[src/rtl/adc_scan_control.sv]
// adc_scan_control
// Scan sequencer for an ADS7843-class serial touch/sensor ADC. On a host
// start pulse or a pen-down interrupt it converts channels 0..NUM_CH-1, one
// 24-DCLK frame per channel (or four frames per channel when averaging is
// enabled). Each result leaves as a tagged stream word.
//
// Optional build macro: ADC_SCAN_AVG_EN
//   defined   : four frames per channel are summed and the sum is shifted
//               right by 2; one result is produced per channel
//   undefined : one frame per channel and no accumulator
//
// Ports
//   iCLK           system clock, rising edge
//   iRST           synchronous reset, active-high
//   iSTART         one-cycle scan request
//   iADC_PENIRQ_n  pen-down from the ADC, asynchronous, active-low
//   iADC_BUSY      ADC busy flag, monitored only (no effect on timing)
//   iADC_DOUT      ADC serial data
//   oADC_CS        chip select, active-low
//   oADC_DCLK      serial clock, idles low
//   oADC_DIN       serial control data to the ADC
//   oDATA          conversion result (RES bits)
//   oCH            channel tag of oDATA
//   oVALID         one-cycle result strobe
//   oSCAN_DONE     one-cycle pulse after the last channel
//   oBUSY          high from scan start through the oSCAN_DONE cycle
//
// FSM states
//   state   | meaning
//   S_IDLE  | waiting for iSTART or synchronised pen-down
//   S_FRAME | CS low, 24 DCLK periods: control byte out, result in
//   S_GAP   | CS high for GAP_CYC cycles between frames
//   S_DONE  | scan-done pulse, then back to idle

module adc_scan_control #(
  parameter int NUM_CH  = 2,
  parameter int RES     = 12,
  parameter int CLK_DIV = 25,
  parameter int GAP_CYC = 4
) (
  input  logic           iCLK,
  input  logic           iRST,
  input  logic           iSTART,
  input  logic           iADC_PENIRQ_n,
  input  logic           iADC_BUSY,
  input  logic           iADC_DOUT,
  output logic           oADC_CS,
  output logic           oADC_DCLK,
  output logic           oADC_DIN,
  output logic [RES-1:0] oDATA,
  output logic [2:0]     oCH,
  output logic           oVALID,
  output logic           oSCAN_DONE,
  output logic           oBUSY
);

  typedef enum logic [1:0] {
    S_IDLE,
    S_FRAME,
    S_GAP,
    S_DONE
  } state_t;

  localparam logic           MODE_BIT  = (RES == 8);
  localparam logic [2:0]     LAST_CH   = 3'(NUM_CH - 1);
  localparam int             TMR_MAX   = (CLK_DIV > GAP_CYC) ? CLK_DIV : GAP_CYC;
  localparam int             TW        = $clog2(TMR_MAX + 1);
  localparam logic [TW-1:0]  DIV_LOAD  = TW'(CLK_DIV - 1);
  localparam logic [TW-1:0]  GAP_LOAD  = TW'(GAP_CYC - 1);
  localparam logic [TW-1:0]  TMR_ONE   = TW'(1);
  localparam logic [4:0]     SMP_FIRST = 5'd9;
  localparam logic [4:0]     SMP_LAST  = 5'(8 + RES);
  localparam logic [5:0]     HALF_LAST = 6'd47;

  // Channel n maps to ADC address {n[0], n[2:1]+1}, so ch0/ch1 land on the
  // X/Y pair (001/101) of the original touch controller. Differential mode,
  // power-down between conversions.
  function automatic logic [7:0] ctrl_byte(input logic [2:0] ch_sel);
    ctrl_byte = {1'b1, ch_sel[0], ch_sel[2:1] + 2'd1, MODE_BIT, 1'b0, 2'b00};
  endfunction

  state_t          state;
  logic            pen_s1;
  logic            pen_s2;
  logic [TW-1:0]   tmr;
  logic [5:0]      half;
  logic [4:0]      period;
  logic [7:0]      ctrl_sr;
  logic [RES-1:0]  shreg;
  logic [2:0]      ch;
  logic [2:0]      next_ch;
  logic            start_req;
  logic            smp_en;
  logic            ch_fin;
  logic            adc_busy_unused;

  assign adc_busy_unused = iADC_BUSY;
  assign start_req       = iSTART | ~pen_s2;
  assign period          = half[5:1];
  // Even half-period boundaries are DCLK rising edges.
  assign smp_en          = ~half[0] && (period >= SMP_FIRST) && (period <= SMP_LAST);
  assign next_ch         = ch_fin ? ch + 3'd1 : ch;

`ifdef ADC_SCAN_AVG_EN
  logic [1:0]     rep;
  logic [RES+1:0] acc;
  logic [RES+1:0] acc_sum;

  assign acc_sum = acc + {2'b00, shreg};
  // rep wraps to 0 after the fourth frame of a channel.
  assign ch_fin  = (rep == 2'd0);
`else
  assign ch_fin  = 1'b1;
`endif

  always_ff @(posedge iCLK) begin
    if (iRST) begin
      state      <= S_IDLE;
      pen_s1     <= 1'b1;
      pen_s2     <= 1'b1;
      tmr        <= '0;
      half       <= '0;
      ctrl_sr    <= '0;
      shreg      <= '0;
      ch         <= '0;
      oADC_CS    <= 1'b1;
      oADC_DCLK  <= 1'b0;
      oADC_DIN   <= 1'b0;
      oDATA      <= '0;
      oCH        <= '0;
      oVALID     <= 1'b0;
      oSCAN_DONE <= 1'b0;
      oBUSY      <= 1'b0;
`ifdef ADC_SCAN_AVG_EN
      rep        <= '0;
      acc        <= '0;
`endif
    end else begin
      pen_s1     <= iADC_PENIRQ_n;
      pen_s2     <= pen_s1;
      oVALID     <= 1'b0;
      oSCAN_DONE <= 1'b0;

      case (state)
        S_IDLE: begin
          if (start_req) begin
            state    <= S_FRAME;
            ch       <= '0;
            ctrl_sr  <= ctrl_byte(3'd0);
            oADC_CS  <= 1'b0;
            oADC_DIN <= 1'b1;        // control bit 7 is the start bit
            oBUSY    <= 1'b1;
            tmr      <= DIV_LOAD;
            half     <= '0;
`ifdef ADC_SCAN_AVG_EN
            rep      <= '0;
            acc      <= '0;
`endif
          end
        end

        S_FRAME: begin
          if (tmr != '0) begin
            tmr <= tmr - TMR_ONE;
          end else begin
            tmr  <= DIV_LOAD;
            half <= half + 6'd1;
            if (!half[0]) begin
              oADC_DCLK <= 1'b1;
              if (smp_en) begin
                shreg <= {shreg[RES-2:0], iADC_DOUT};
              end
            end else begin
              oADC_DCLK <= 1'b0;
              oADC_DIN  <= ctrl_sr[6];
              ctrl_sr   <= {ctrl_sr[6:0], 1'b0};
              // The 24th DCLK fall and the CS rise share an edge, so CS is
              // low for exactly 48*CLK_DIV cycles.
              if (half == HALF_LAST) begin
                oADC_CS  <= 1'b1;
                oADC_DIN <= 1'b0;
                state    <= S_GAP;
                tmr      <= GAP_LOAD;
`ifdef ADC_SCAN_AVG_EN
                rep <= rep + 2'd1;
                if (rep == 2'd3) begin
                  oDATA  <= acc_sum[RES+1:2];
                  oCH    <= ch;
                  oVALID <= 1'b1;
                  acc    <= '0;
                end else begin
                  acc <= acc_sum;
                end
`else
                oDATA  <= shreg;
                oCH    <= ch;
                oVALID <= 1'b1;
`endif
              end
            end
          end
        end

        S_GAP: begin
          if (tmr != '0) begin
            tmr <= tmr - TMR_ONE;
          end else if (ch_fin && (ch == LAST_CH)) begin
            state      <= S_DONE;
            oSCAN_DONE <= 1'b1;
          end else begin
            state    <= S_FRAME;
            ch       <= next_ch;
            ctrl_sr  <= ctrl_byte(next_ch);
            oADC_CS  <= 1'b0;
            oADC_DIN <= 1'b1;
            tmr      <= DIV_LOAD;
            half     <= '0;
          end
        end

        S_DONE: begin
          state <= S_IDLE;
          oBUSY <= 1'b0;
        end

        default: state <= S_IDLE;
      endcase
    end
  end

endmodule

[config.mk]
export PLATFORM = asap7
export DESIGN_NAME = adc_scan_control
export DESIGN_NICKNAME = d
export VERILOG_FILES = /design/src/rtl/adc_scan_control.sv
export SDC_FILE = /design/constraint.sdc
export NUM_CORES = 1
export LEC_CHECK = 0
export BUFFER_PORTS_ARGS = -buffer_cell BUFx2_ASAP7_75t_R
export CAP_MARGIN = 10
export CORE_UTILIZATION = 45
export CORNER = TC
export CTS_CLUSTER_SIZE = 30
export DETAILED_ROUTE_END_ITERATION = 10
export HOLD_SLACK_MARGIN = 5.0
export PLACE_DENSITY = 0.71
export SYNTH_ARGS = -nofsm -noshare
export SYNTH_HDL_FRONTEND = slang
export SYNTH_SLANG_ARGS = --single-unit
[constraint.sdc]
# times in ps, capacitances in fF
create_clock -name iCLK -period 610 [get_ports iCLK]
set_input_delay 122 -clock iCLK [delete_from_list [all_inputs] [get_ports iCLK]]
set_output_delay 122 -clock iCLK [all_outputs]
set_load 10 [all_outputs]
# Yosys cells after proc, flatten, opt, wreduce, memory -nomap -nowiden
# Cells that the tools add are included.
dict set report classes {
  mul 0
  bitwise 6
  n_reduce_logical 19
  eq_ne 12
  add_sub_neg 4
  muxes 47
  div 0
  order_cmp 2
  shifts 0
}
# op n
set op_table {}
lappend op_table {{$mux W7} 5}
lappend op_table {{$mux W5} 6}
lappend op_table {{$mux W6} 4}
lappend op_table {{$pmux W7 S3} 1}
lappend op_table {{$pmux W6 S3} 1}
lappend op_table {{$mux W1} 15}
lappend op_table {{$pmux W5 S3} 1}
lappend op_table {{$mux W2} 6}
lappend op_table {{$ne A2 B2 Y1 const B} 6}
lappend op_table {{$reduce_and A4 Y1} 3}
lappend op_table {{$reduce_and A5 Y1} 2}
lappend op_table {{$mux W3} 3}
lappend op_table {{$pmux W2 S4} 1}
lappend op_table {{$reduce_and A7 Y1} 1}
lappend op_table {{$add A6 B1 Y6 const B} 1}
lappend op_table {{$eq A6 B6 Y1 const B} 1}
lappend op_table {{$pmux W1 S3} 2}
lappend op_table {{$pmux W3 S2} 1}
lappend op_table {{$reduce_and A6 Y1} 1}
lappend op_table {{$ge A5 B4 Y1 const B} 1}
lappend op_table {{$le A5 B5 Y1 const B} 1}
lappend op_table {{$not A1 Y1} 5}
lappend op_table {{$reduce_bool A5 Y1} 1}
lappend op_table {{$sub A5 B1 Y5 const B} 1}
lappend op_table {{other kinds (16)} 20}
dict set report totals {
  memories 0
  latchBits 0
  register_bits 58
  word_cells 106
  out_inout_bits 21
  in_bits 6
  mem_bits_ro 0
  ram_bits 0
}

# Depth between registers and ports, before layout
# Gate-level depths: netlist (run 1).
dict set report logic_depth {
  depth_word 5
  depth_mapped 8
  mapped_depth_nobuf 5
}

# Worst setup path before layout (run 1)
# Ideal clock, no wire load.
dict set report synth_timing {
  path_kind {input to register}
  from {in iSTART}
  to {reg ch[0]}
  stages 5
  t_required_ps 588.6
  setup_slack_ps 295.9
  n_path_buf 0
  arrival_ps 292.7
  cell_sequence {NOR2x1 > AO21x1 > OR4x1 > OR4x1 > AOI21x1}
}
dict set report synth_via {
  elab_chain_len 3
}
# element line_no
set synth_rtl {}
lappend synth_rtl {{start, declared} 43} ;# input logic iSTART,
lappend synth_rtl {{$or A1 B1 Y1} 98} ;# assign start_req = iSTART | ~pen_s2;
lappend synth_rtl {{$ne A2 B2 Y1 (no source line)} n/a}
lappend synth_rtl {{$reduce_and A4 Y1 (no source line)} n/a}
lappend synth_rtl {{end signal, assigned} 212} ;# ch <= next_ch;
lappend synth_rtl {{end, declared} 90} ;# logic [2:0] ch;
# No other way between the ends.
# A chain may end at the register's enable or synchronous reset.

# Worst setup path in the final report (run 1)
dict set report layout_timing {
  from {reg state[0]}
  to {reg tmr[3]}
}
dict set report layout_via {
  elab_chain_len 3
}
# element line_no
set layout_rtl {}
lappend layout_rtl {{start, declared} 82} ;# state_t state;
lappend layout_rtl {{start signal, assigned} 118} ;# state <= S_IDLE;
lappend layout_rtl {{start signal, assigned} 147} ;# state <= S_FRAME;
lappend layout_rtl {{start signal, assigned} 182} ;# state <= S_GAP;
lappend layout_rtl {{$eq A2 B2 Y1, or another cell as far along} 144} ;# case (state)
lappend layout_rtl {{$ne A3 B3 Y1 (no source line), or another cell as far along} n/a}
lappend layout_rtl {{$reduce_and A3 Y1 (no source line)} n/a}
lappend layout_rtl {{end signal, assigned} 164} ;# tmr <= tmr - TMR_ONE;
lappend layout_rtl {{end signal, assigned} 206} ;# tmr <= tmr - TMR_ONE;
lappend layout_rtl {{end, declared} 85} ;# logic [TW-1:0] tmr;
# Parallel ways exist; a longest one is shown, timed or not.

==> results.ini, run 1 <==
[finish]
final_cell_mix=DFFHQNx1 (54), INVx1 (45), OA211x2 (31)
final_layout_size_suffix_gt1_share_pct=32.0
fill_cells=444
design_area_um2=40.4
final_common_cell=DFFHQNx1
antennaDiodeCount=0
area_growth_pct=8.38
nNetsFinal=311

[setup_path]
max_stage_delay_ps=87
r2r-start=state[0]
crit_path_cell_trace=INVx1, AND3x1, NAND2x2, AO21x1, AO32x1
crit_buf_inv=1
r2r_slack_ps=245
r2r_cells=5
rr_endpoint=tmr[3]
crit_path_top_delay_cell=DFFHQNx1
critPathTopFamily=simple AND/OR/NAND/NOR gates
worst-setup-path-type=reg -> reg
arrival_ps=412
required_ps=657
start_kind=register
worstPathMaxFanout=18
endpoint_kind=register

[timing]
fin_crit_sh_pct=59.8
drv_slew=0
rsz0062_at_grt=no
fin_crit_ps=365
setup_viol=0
worst_pin_slew_ps=247
hold_violations=0
slew_headroom_pct=22.8
fmaxAchievable_ghz=2.74
finClkSkew_ps=7.42
worst_slack_ps=245
setup_tns_ps=0

[yosys]
synth_area_per_cell_um2=0.129
syn_nets=295
ys_seq_elements=54
netlist_area_um2=37.2
yosysUniqueCellTypes=33
synth_warnings=1
synthCells=289
ys_seq_area_share_pct=42.3

[drt]
drt-total-wl_um=612
wl_m3_um=306
wl_per_cell_um=1.65
routed-wl-m4_um=32
postRouteAntennaNets=0
avgViaCountPerCell=6.62
dr.first_iter.drc_count=89
firstDrtPassIters=3
route.detailed.drc=0
wl_m2_um=256
num_vias=2464

[placed_design]
place.port_buffers=25
pre_cts_slack_ps=216
place_area_um2=39.5
dp_hpwl_um=421
place.gp.congestion=0.511

[status]
outcome=finished, final reports clean

[floorplanning]
initial_core_util_pct=46.3
coreArea_um2=80.4
core.rowCount=33
die-area_um2=123
fp.dieH_um=11.1
ioPinCount=27
chipWidth_um=11.1

[worst_hold_path]
min_path_cells=1
min_from=pen_s1
hold_end=pen_s2
hold_class=reg -> reg

[clocking]
root_buffer=BUFx2
clock_latency_ps=62
cts_buffer_depth=2
cts_sinks=54
cts_hold_buffers=0
numCtsBuffers=5
postCtsSetupRepairBufs=0
cts-resized-gates=0
clk_pin_slew_ps=52
htree_levels=2
cts_tree=built

[global_route]
grt_pass1_wl_mm=1.05
grtUsageTotal_pct=6.45
grt_overflow=0
grt_start_max_net_pins=43
grt_pass1_vias=2398

[pwr]
ir_worst_vdd_mv=1.69
leakage_nw=36.7
power.density_mw_per_mm2=6140

[run]
cap_violations=0

[metal layers]
| layer | vias up | share of wire [%] | GRT usage (%) |
|---|---|---|---|
| M1 | 1016 | - | - |
| M2 | 1330 | 42 | 14.3 |
| M3 | 96 | 50 | 13.1 |
| M4 | 22 | 5.2 | 1.84 |
| M5 | 0 | 2.8 | 1.98 |
| M6 | 0 | 0 | 0 |
| M7 | - | 0 | 0 |
[registers in the layout, indices dropped and copies added (netlist names)]
register    count
oCH             3
tmr             5
oSCAN_DONE      1
pen_s2          1
shreg          12
oVALID          1
ctrl_sr         3
oDATA          12
oADC_DCLK       1
ch              3
state           2
half            6
oADC_DIN        1
oADC_CS         1
oBUSY           1
pen_s1          1
[layout make-up]
class                      count  area [µm²]  share of cell area (%)
clock inverter                 3       0.496                    1.23
clock buffer                   5       0.365                   0.903
timing repair buffer          25        1.82                    4.52
multi-input combinational    174        18.0                    44.7
tap                           66        1.92                    4.77
inverter                      45        1.97                    4.88
sequential                    54        15.7                    39.0
[kinds of logic (layout without fill, tap and decap cells)]
kind of cell    Yosys count  in the layout  synth area share [%]
simple gates             86             86                  22.5
xor+xnor                  4              4                  1.72
buf+inv                  61             78                  9.28
compound gates           84             84                  24.2
flops                    54             54                  42.3
[worst register-to-register path, stage by stage (launching register included)]
cell and delay [ps]:
DFFHQNx1 87, INVx1 54, AND3x1 78, NAND2x2 75, AO21x1 33, AO32x1 24
[stage by stage]
stage / std cells / utilization, % / total power [mW] / hold slack [ps]
after CTS: 372 / 50.2 / 0.248 / 45.0
after global routing: 372 / 50.2 / 0.255 / 47.0
after floorplan: 289 / - / 0.200 / 45.7
after detailed placement: 364 / 49.2 / 0.204 / 46.3
after global placement: 364 / 49.2 / 0.204 / 45.8
final: 372 / 50.2 / 0.248 / 44.7
[report_power, final]
group / switching [mW] / internal (mW) / total, mW / leakage, nW
Sequential: 0.0101 / 0.117 / 0.128 / 11.9
Clock: 0.0364 / 0.0117 / 0.0480 / 0.688
Combinational: 0.0411 / 0.0309 / 0.0721 / 24.1
Total: 0.0876 / 0.160 / 0.248 / 36.7
[worst max path at each step]
stage | from | endpoint | slack (ps) | cells after the start
after global placement | iRST | ch[2] | 215 | 4
after floorplan | iSTART | ch[0] | 296 | 5
after detailed placement | iRST | ch[2] | 216 | 4
after CTS | state[0] | tmr[3] | 248 | 5
final | state[0] | tmr[3] | 245 | 5
after global routing | state[0] | tmr[3] | 231 | 5
[Yosys cell counts, drive strengths merged]
master,instances,area (µm²)
NOR3,1,0.160
AND2,11,0.962
OR2,7,0.700
AOI221,1,0.204
AND5,3,0.525
BUF,16,1.49
XOR2,2,0.321
AND3,10,0.875
OR3,7,0.612
OR5,2,0.233
INV,45,1.97
OAI21,3,0.350
DFFHQN,54,15.7
NOR2,11,1.02
NAND2,23,2.07
OA21,7,0.714
AOI211,2,0.350
AO32,3,0.350
OA211,31,3.62
AOI21,7,0.816
XNOR2,2,0.321
NAND3,1,0.160
OR4,7,0.714
AO21,30,2.62
AND4,3,0.335
Power figures use the tool's default switching activity.
==> run 2: changes to the inputs <==
==> constraint.sdc (replaced) <==
# times in ps, capacitances in fF
create_clock -name iCLK -period 340 [get_ports iCLK]
set_input_delay 68 -clock iCLK [delete_from_list [all_inputs] [get_ports iCLK]]
set_output_delay 68 -clock iCLK [all_outputs]
set_load 10 [all_outputs]
==> results.ini, run 2 (synthesis results as in run 1) <==
[status]
outcome=finished, final reports clean

[placed_design]
place.gp.congestion=0.513
dp_hpwl_um=443
pre_cts_slack_ps=37.5
dpl.cell_count=373
place_area_um2=40.3
place.port_buffers=25

[clocking]
clock_latency_ps=61
root_buffer=BUFx2
cts-resized-gates=0
cts_buffer_depth=2
cts_sinks=54
postCtsSetupRepairBufs=0
htree_levels=2
cts_hold_buffers=0
clk_pin_slew_ps=52
cts_tree=built
numCtsBuffers=5

[floorplanning]
coreArea_um2=80.4
initial_core_util_pct=46.3
fp.dieH_um=11.1
chipWidth_um=11.1
die-area_um2=123
ioPinCount=27
core.rowCount=33

[pwr]
leakage_nw=38.0
power.density_mw_per_mm2=10900
ir_worst_vdd_mv=2.56
total_power_mw=0.450

[finish]
instances_no_fill=381
area_growth_pct=10.5
design_area_um2=41.1
antennaDiodeCount=0
final_cell_mix=DFFHQNx1 (54), INVx1 (45), OA211x2 (31)
final_layout_size_suffix_gt1_share_pct=34.0
fill_cells=443
nNetsFinal=320
largestRegisters=oDATA x12, shreg x12, half x6
final_common_cell=DFFHQNx1

[drt]
drt-total-wl_um=604
route.detailed.drc=0
num_vias=2467
top_layer=M5
wl_m2_um=259
avgViaCountPerCell=6.48
dr.first_iter.drc_count=77
wl_per_cell_um=1.59
postRouteAntennaNets=0
wl_m3_um=291
firstDrtPassIters=4
routed-wl-m4_um=35

[timing]
fmaxAchievable_ghz=3.21
worst_pin_slew_ps=93.6
fin_crit_sh_pct=91.6
setup_tns_ps=0
fin_crit_ps=312
drv_slew=0
rsz0062_at_grt=no
slew_headroom_pct=70.7
worst_slack_ps=28.4
setup_viol=0
finClkSkew_ps=6.82
hold_violations=0

[global_route]
grtUsageTotal_pct=6.19
grt_overflow=0
grt_pass1_vias=2288
grt_pass1_wl_mm=1.00
grt_start_max_net_pins=23

[run]
cap_violations=0

[setup_path]
required_ps=389
endpoint_kind=register
worst-setup-path-type=reg -> reg
arrival_ps=361
worstPathMaxFanout=21
start_kind=register

[worst_hold_path]
hold_class=in -> reg

-- run 2: cell types whose count changed in the layout (fill, tap and decap cells not counted) --
cell and delta:
BUFx3 +9
-- run 2: cell type report --
class	instances	area, µm²	share of cell area, %
inverters	45	1.97	4.78
repair buffers	34	2.61	6.34
flip-flops and latches	54	15.7	38.3
well taps	66	1.92	4.68
clock inverters	3	0.496	1.20
clock buffers	5	0.365	0.886
multi-input cells	174	18.0	43.8
-- run 2: metal layers --
| metal | global-route usage (%) | up-vias |
|---|---|---|
| M1 | - | 1034 |
| M2 | 14.6 | 1305 |
| M3 | 12.3 | 104 |
| M4 | 1.51 | 24 |
| M5 | 1.60 | 0 |
| M6 | 0 | 0 |
| M7 | 0 | - |
-- run 2: worst max-delay path, stage by stage (launching register included) --
cell and delay [ps]:
DFFHQNx1 79, AND5x2 62, AND4x2 48, OA21x2 58
OA211x2 43
-- run 2: power breakdown --
group / switching, mW / leakage (nW) / internal [mW] / total [mW]
sequential: 0.0154 / 11.9 / 0.211 / 0.226
combinational: 0.0781 / 25.4 / 0.0602 / 0.138
clock: 0.0647 / 0.688 / 0.0209 / 0.0856
total: 0.158 / 38.0 / 0.292 / 0.450
-- run 2: path summary, 6_finish.rpt --
path | start | end | slack, ps | depth (start not counted)
worst min-delay path | iADC_PENIRQ_n | pen_s1 | 22 | 2
worst max-delay path | tmr[1] | shreg[5] | 28 | 4
worst min register to register | pen_s1 | pen_s2 | 45 | 1
worst max register to register | tmr[1] | shreg[5] | 28 | 4
-- run 2: stage by stage --
step,hold WS (ps),util [%]
2_1_floorplan,45.7,-
3_3_place_gp,45.8,50.1
3_5_place_dp,47.0,50.1
4_1_cts,20.3,51.2
5_1_grt,17.7,51.2
6_report,21.7,51.2
